[config.mk]
export PLATFORM = asap7
export DESIGN_NAME = imem_loader
export DESIGN_NICKNAME = d
export VERILOG_FILES = /design/src/rtl/imem_loader.sv
export SDC_FILE = /design/constraint.sdc
export NUM_CORES = 1
export LEC_CHECK = 0
export BUFFER_PORTS_ARGS = -buffer_cell BUFx3_ASAP7_75t_R
export CAP_MARGIN = 20
export CORE_MARGIN = 0.75
export CORE_UTILIZATION = 50
export CORNER = TC
export DETAILED_ROUTE_END_ITERATION = 10
export GPL_TIMING_DRIVEN = 0
export PLACE_DENSITY = 0.71
export SLEW_MARGIN = 20
export SYNTH_ARGS = -nofsm -noshare
export SYNTH_HDL_FRONTEND = slang
export SYNTH_SLANG_ARGS = --single-unit
[constraint.sdc]
# times in ps, capacitances in fF
create_clock -name clk -period 441 [get_ports clk]
set_input_delay 44.1 -clock clk [delete_from_list [all_inputs] [get_ports clk]]
set_output_delay 44.1 -clock clk [all_outputs]
set_load 5 [all_outputs]
[src/rtl/imem_loader.sv]
// -----------------------------------------------------------------------------
// imem_loader
//
// Receives a byte stream and writes it into instruction memory while the
// processor core is held in reset. The stream is:
//   length low byte, length high byte (word count),
//   count * 4 data bytes (each word little-endian),
//   one checksum byte (only when IMEM_LOADER_CHECKSUM_EN is defined).
// Once the image is complete the core is released (cpu_reset_n=1, done=1).
// An oversize header or a checksum mismatch leads to the error state, which
// keeps the core in reset. DONE and ERR hold until the next start.
//
// Configuration macro:
//   IMEM_LOADER_CHECKSUM_EN - adds the CHK state and a running XOR of all
//                             data bytes, checked against a trailing byte.
//
// Parameters:
//   ADDR_WIDTH  - instruction-memory word-address width
//   DEPTH_WORDS - largest accepted word count (at most 2**ADDR_WIDTH)
//
// Ports:
//   clk          in   single clock, rising edge
//   reset        in   asynchronous, active-low reset
//   start        in   one-cycle load request (ignored while a load runs)
//   in_data      in   stream byte
//   in_valid     in   in_data is valid
//   in_ready     out  loader accepts a byte this cycle
//   imem_we      out  one-cycle instruction-memory write strobe
//   imem_addr    out  word address of the current write
//   imem_wdata   out  assembled instruction word
//   cpu_reset_n  out  active-low core hold, 1 only in DONE
//   done         out  image loaded
//   error        out  load aborted
// -----------------------------------------------------------------------------
`timescale 1ns / 1ps

module imem_loader #(
  parameter int ADDR_WIDTH  = 8,
  parameter int DEPTH_WORDS = 256
) (
  input  logic                  clk,
  input  logic                  reset,
  input  logic                  start,
  input  logic [7:0]            in_data,
  input  logic                  in_valid,
  output logic                  in_ready,
  output logic                  imem_we,
  output logic [ADDR_WIDTH-1:0] imem_addr,
  output logic [31:0]           imem_wdata,
  output logic                  cpu_reset_n,
  output logic                  done,
  output logic                  error
);

  localparam logic [16:0] DepthLimit = 17'(DEPTH_WORDS);

`ifdef IMEM_LOADER_CHECKSUM_EN
  typedef enum logic [2:0] {
    IDLE   = 3'd0,
    LEN_LO = 3'd1,
    LEN_HI = 3'd2,
    DATA   = 3'd3,
    CHK    = 3'd4,
    DONE   = 3'd5,
    ERR    = 3'd6
  } state_t;
  localparam state_t AfterData = CHK;
`else
  typedef enum logic [2:0] {
    IDLE   = 3'd0,
    LEN_LO = 3'd1,
    LEN_HI = 3'd2,
    DATA   = 3'd3,
    DONE   = 3'd5,
    ERR    = 3'd6
  } state_t;
  localparam state_t AfterData = DONE;
`endif

  state_t      state;
  state_t      nextState;

  logic        accept;
  logic        idleLike;
  logic        lastWordByte;
  logic [15:0] hdrCount;
  logic [15:0] count;
  logic [15:0] wordCnt;
  logic [1:0]  lane;
  logic [23:0] wordBuf;
`ifdef IMEM_LOADER_CHECKSUM_EN
  logic [7:0]  xorAcc;
`endif

  assign accept       = in_valid & in_ready;
  assign idleLike     = (state == IDLE) || (state == DONE) || (state == ERR);
  // Full length as it will be once the high byte currently on in_data lands.
  assign hdrCount     = {in_data, count[7:0]};
  // Fourth byte of the final word: the load moves on at this very edge, so
  // the write strobe for that word lands in the first cycle of the next state.
  assign lastWordByte = (lane == 2'd3) && ((wordCnt + 16'd1) == count);

  // ---------------------------------------------------------------------------
  // State register
  // ---------------------------------------------------------------------------
  // NOTE: clocked state is assigned with <= so every flop samples the values
  // from before the edge, independent of block ordering.
  always_ff @(posedge clk or negedge reset) begin
    if (!reset) begin
      state <= IDLE;
    end else begin
      state <= nextState;
    end
  end

  // ---------------------------------------------------------------------------
  // Next-state logic
  // ---------------------------------------------------------------------------
  // NOTE: nextState gets a default before the case so no path leaves it
  // unassigned, which would otherwise infer a latch.
  always_comb begin
    nextState = state;
    case (state)
      IDLE, DONE, ERR: begin
        if (start) nextState = LEN_LO;
      end
      LEN_LO: begin
        if (accept) nextState = LEN_HI;
      end
      LEN_HI: begin
        if (accept) begin
          if (hdrCount == 16'd0)                 nextState = AfterData;
          else if ({1'b0, hdrCount} > DepthLimit) nextState = ERR;
          else                                   nextState = DATA;
        end
      end
      DATA: begin
        if (accept && lastWordByte) nextState = AfterData;
      end
`ifdef IMEM_LOADER_CHECKSUM_EN
      CHK: begin
        if (accept) nextState = (in_data == xorAcc) ? DONE : ERR;
      end
`endif
      default: nextState = IDLE;
    endcase
  end

  // ---------------------------------------------------------------------------
  // State-decoded outputs
  // ---------------------------------------------------------------------------
  always_comb begin
    in_ready    = 1'b0;
    cpu_reset_n = 1'b0;
    done        = 1'b0;
    error       = 1'b0;
    case (state)
      LEN_LO, LEN_HI, DATA: in_ready = 1'b1;
`ifdef IMEM_LOADER_CHECKSUM_EN
      CHK:                  in_ready = 1'b1;
`endif
      DONE: begin
        cpu_reset_n = 1'b1;
        done        = 1'b1;
      end
      ERR:                  error    = 1'b1;
      default:              ;
    endcase
  end

  // ---------------------------------------------------------------------------
  // Header, word assembly and write strobe
  // ---------------------------------------------------------------------------
  always_ff @(posedge clk or negedge reset) begin
    if (!reset) begin
      count      <= '0;
      wordCnt    <= '0;
      lane       <= '0;
      wordBuf    <= '0;
      imem_we    <= 1'b0;
      imem_addr  <= '0;
      imem_wdata <= '0;
    end else begin
      imem_we <= 1'b0;
      if (idleLike && start) begin
        count     <= '0;
        wordCnt   <= '0;
        lane      <= '0;
        imem_addr <= '0;
      end else if (accept) begin
        case (state)
          LEN_LO: count[7:0]  <= in_data;
          LEN_HI: count[15:8] <= in_data;
          DATA: begin
            lane <= lane + 2'd1;
            case (lane)
              2'd0: wordBuf[7:0]   <= in_data;
              2'd1: wordBuf[15:8]  <= in_data;
              2'd2: wordBuf[23:16] <= in_data;
              default: begin
                imem_we    <= 1'b1;
                imem_wdata <= {in_data, wordBuf};
                imem_addr  <= ADDR_WIDTH'(wordCnt);
                wordCnt    <= wordCnt + 16'd1;
              end
            endcase
          end
          default: ;
        endcase
      end
    end
  end

`ifdef IMEM_LOADER_CHECKSUM_EN
  // Running XOR over every data byte of the current image.
  always_ff @(posedge clk or negedge reset) begin
    if (!reset) begin
      xorAcc <= '0;
    end else if (idleLike && start) begin
      xorAcc <= '0;
    end else if (accept && (state == DATA)) begin
      xorAcc <= xorAcc ^ in_data;
    end
  end
`endif

endmodule
==> results list <==
- Iteration-0 DRC Markers: 97
- The critical path goes through INVx1 -> OR5x1 -> OR2x2 -> BUFx2 -> BUFx2 -> OAI21x1 -> OA21x2.
* Non-Filler Instances: 784
* Proportion of netlist area held by the largest area contributor: 50.7%
* Fraction of the yosys area taken by sequential cells: 50.7%
- Count of buffering cells on the critical path with inverters included: 3
- Clock latency on the worst-skew pair: 68 ps
* Critical path class: flip-flop to flip-flop
* Total power per unit cell area: 10700 nW/um^2
- Detailed Route WL: 1.47 mm
- Average wire per cell in the routed design: 1.88 um
- Sequential fraction of design power: 40.3%
- Lkg Pwr: 64.7 nW
* Data arrival time at the worst-slack endpoint: 427 ps
- Transition time of the tightest slew-check pin: 82.4 ps
* Endpoint kind of the worst setup timing path: flip-flop
- Maximum number of pins on one net before global-route repair: 103
- The max-slew violation count was 0.
- In the synthesized netlist the dominant register cell turns out to be DFFASRHQNx1_ASAP7_75t_R.
* Fraction of layout cells with a size suffix above 1: 28.7%
- The worst path needs 375 ps of the cycle, external delays included.
* Final setup fails: 0
- Worst clock skew: 5.44 ps
* Setup TNS after final layout: 0 ps
- Total GRT Usage: 9.71%
- During I/O placement, the number of pins put on the boundary was 57.
- The mapped netlist covers 76.2 um^2.
- Cts bufs inserted: 9
- Synth area leaders: DFFASRHQNx1_ASAP7_75t_R 51%, AO21x1_ASAP7_75t_R 6.0%, OA21x2_ASAP7_75t_R 5.0%, XNOR2x2_ASAP7_75t_R 4.8%, NAND2x1_ASAP7_75t_R 4.0%
- Across the VDD grid, the largest voltage drop is 2.73 mV.
* Count of maximum capacitance violations: 0
- Overflow left after global routing: 0
- Mean number of vias per cell: 6.75
* Count of unique library cells instantiated by Yosys: 32
* Total length of routed M4 wires: 141 um
- The number of antenna diodes in the final layout is 0.
* Clock root cell: BUFx4_ASAP7_75t_R
- Standard-cell rows: 45
- Placed cell count: 757
* Clock transition at path regs: 33 ps
- Highest achievable clock rate: 2.67 GHz
- Of all nets on the critical path, the largest fanout is 10.
- Die extent in x: 13.8 um
- After synthesis, the mean cell area works out to 0.149 um^2.
- The H-tree was split into 3 levels.
* Deepest clock path buffer count: 2
- RSZ-0062 raised after global routing: false
* Port Buffers: 55
- Routability congestion estimate: 0.577
- Per report_power, the combinational group accounts for 43.9% of the total.
* Slowest-stage cell, CP: DFFASRHQNx1_ASAP7_75t_R
* Hpwl dp: 1.04 mm
* Switch Pwr: 371 uW
- M3 WL post-DR: 766 um
- M2 routed wirelength after detailed routing: 526 um
* Pre-Repair DR Iteration Count: 2
- Of the total power, the share spent switching nets is 37.7%.
- Clock sink total: 102
- Among cell families on the critical path, the largest total delay comes from buffers and inverters.
* Worst endpoint required time: 493 ps
- The routed layout has 5294 vias.
- From synthesis to final layout, the design area changed by 20.4%.
* Part of the total power dissipated in the clock network: 15.8%
- Cell internal power was estimated by the tool at 613 uW.
- #FFs+latches synth: 102
* Status: completed
- Once the clock tree was built, the setup fixing pass inserted 0 buffers.
- Hold Crit Class: input pin to flip-flop
* TritonCTS clock tree: done
- Final antenna-violating net count: 0
- For this run, design rule violations remaining after detail routing come to 0.
- Number of nets in the finished design: 701
- Core outline area: 150 um^2
- Synthesized instance count: 511
- Top cell type by total area after synthesis: DFFASRHQNx1_ASAP7_75t_R
* Most used cell, CP: BUFx2_ASAP7_75t_R
- The die covers 192 um^2.
- Kind of start point of the critical path: flip-flop
- The initial utilization of the core area, before any placement, comes to 50.9%.
* Period utilization: 85.0%
- The first global-routing pass estimated 2.39 mm of wire.
* Vias in the first global route: 4819
- For this run, the number of Yosys warnings is 1.
- Relative slew slack: 74.3%
- The hold violation count in the final report is 0.
- Of all flip-flops after synthesis, the portion carrying an async set or reset was 100%.
- Overall power consumption after layout is estimated at 983 uW.
- Die Span Y: 13.8 um
* Delay contributed by the slowest stage of the critical path: 79 ps
per-layer routing:
| metal | GRT usage (%) | vias to the layer above | share of wire [%] |
|---|---|---|---|
| M1 | - | 1935 | - |
| M2 | 22.2 | 3005 | 36 |
| M3 | 20.1 | 311 | 52 |
| M4 | 2.17 | 43 | 9.6 |
| M5 | 2.93 | 0 | 2.6 |
| M6 | 0 | 0 | 0 |
| M7 | 0 | - | 0 |
synth_stat cells, types with 2 or more instances:
master,n
DFFASRHQNx1_ASAP7_75t_R,102
AND5x1_ASAP7_75t_R,3
OA21x2_ASAP7_75t_R,37
NOR2x1_ASAP7_75t_R,32
OR4x2_ASAP7_75t_R,2
OR5x1_ASAP7_75t_R,5
AND2x2_ASAP7_75t_R,12
OAI21x1_ASAP7_75t_R,23
OR4x1_ASAP7_75t_R,6
AND3x1_ASAP7_75t_R,17
NAND2x1_ASAP7_75t_R,35
AND4x1_ASAP7_75t_R,7
AO22x1_ASAP7_75t_R,16
XOR2x2_ASAP7_75t_R,5
INVx1_ASAP7_75t_R,69
OR3x1_ASAP7_75t_R,16
BUFx2_ASAP7_75t_R,24
OR2x2_ASAP7_75t_R,3
XNOR2x2_ASAP7_75t_R,23
AOI21x1_ASAP7_75t_R,5
BUFx3_ASAP7_75t_R,3
BUFx6f_ASAP7_75t_R,4
AO21x1_ASAP7_75t_R,52
OA211x2_ASAP7_75t_R,2
cell families (layout without fill, tap and decap cells):
kind of cell           count (synthesis)  after routing  synth area share [%]
XOR/XNOR                              29             29                  6.12
buffers and inverters                102            184                  7.60
AND/OR/NAND/NOR                      138            138                  16.5
flip-flops                           102            102                  50.7
other                                  1            102                0.0574
AO/OA/AOI/OAI                        139            139                  19.0
worst register-to-register path, delay by kind of cell (launching register included):
family | cells | stage delay [ps]
AOI/OAI and AO/OA | 2 | 49
and+or+nand+nor | 2 | 109
DFF | 1 | 79
buffers and inverters | 3 | 123
metrics by stage:
stage / setup WS [ps] / instance area, um^2 / hold slack [ps] / utilization (%)
after floorplan: 106 / 80.6 / 22.9 / -
after global placement: 79.5 / 88.0 / 57.5 / 58.9
after detailed placement: 74.1 / 88.1 / 58.3 / 58.9
after CTS: 67.8 / 90.5 / 0.0396 / 60.5
after global routing: 53.1 / 91.8 / 0.0239 / 61.3
final: 65.9 / 91.8 / 3.63 / 61.3
layout make-up:
cell class              count  area, um^2
well taps                  90        2.62
clock inverters             6        1.08
plain buffers              32        2.71
repair buffers             66        6.36
flip-flops and latches    102        38.7
fillers                   781        57.8
inverters                  70        3.08
multi-input cells         306        31.7
tie cells                 102        4.46
clock buffers              10        1.09
power by group through the flow:
stage	Combinational [mW]	Clock [mW]	Sequential, mW
after detailed placement	0.424	0	0.404
final	0.431	0.156	0.396
after CTS	0.427	0.157	0.397
after floorplan	0.360	0	0.394
after global placement	0.419	0	0.404
after global routing	0.450	0.165	0.401
flip-flops by register name, summed over array words and instances (netlist names):
signal / flops
count: 16
imem_addr: 8
imem_wdata: 32
imem_we: 1
lane: 2
state: 3
wordBuf: 24
wordCnt: 16
cell usage in the layout (no fill, tap or decap), types with 6 or more instances in the layout:
master,n
XNOR2x2_ASAP7_75t_R,23
OAI21x1_ASAP7_75t_R,23
NOR2x1_ASAP7_75t_R,32
OR3x1_ASAP7_75t_R,16
BUFx3_ASAP7_75t_R,57
AND3x1_ASAP7_75t_R,17
OA21x2_ASAP7_75t_R,37
OR4x1_ASAP7_75t_R,6
AO22x1_ASAP7_75t_R,16
DFFASRHQNx1_ASAP7_75t_R,102
AND4x1_ASAP7_75t_R,7
BUFx4_ASAP7_75t_R,10
NAND2x1_ASAP7_75t_R,35
AND2x2_ASAP7_75t_R,12
BUFx2_ASAP7_75t_R,33
AO21x1_ASAP7_75t_R,52
TIEHIx1_ASAP7_75t_R,102
INVx1_ASAP7_75t_R,69
timing repair:
action,in CTS,in global routing
gates resized for setup,0,0
hold buffers,3,6
endpoints found under the hold margin,3,20
setup endpoints to repair,0,0
final timing paths:
path                                                from                  endpoint  slack, ps  cells past startpoint
worst min-delay path                          in_data[0]    wordBuf[0]$_DFFE_PN0P_          4                      2
worst max-delay path                state[2]$_DFFE_PN0P_   wordCnt[14]$_DFFE_PN0P_         66                      7
max in group asynchronous                          reset      count[4]$_DFFE_PN0P_        390                      3
min in group asynchronous                          reset    wordBuf[7]$_DFFE_PN0P_         10                      3
worst min register to register  imem_addr[0]$_DFFE_PN0P_  imem_addr[0]$_DFFE_PN0P_         57                      1
worst max register to register      state[2]$_DFFE_PN0P_   wordCnt[14]$_DFFE_PN0P_         66                      7
No activity file was read; power rests on OpenSTA's default activity.
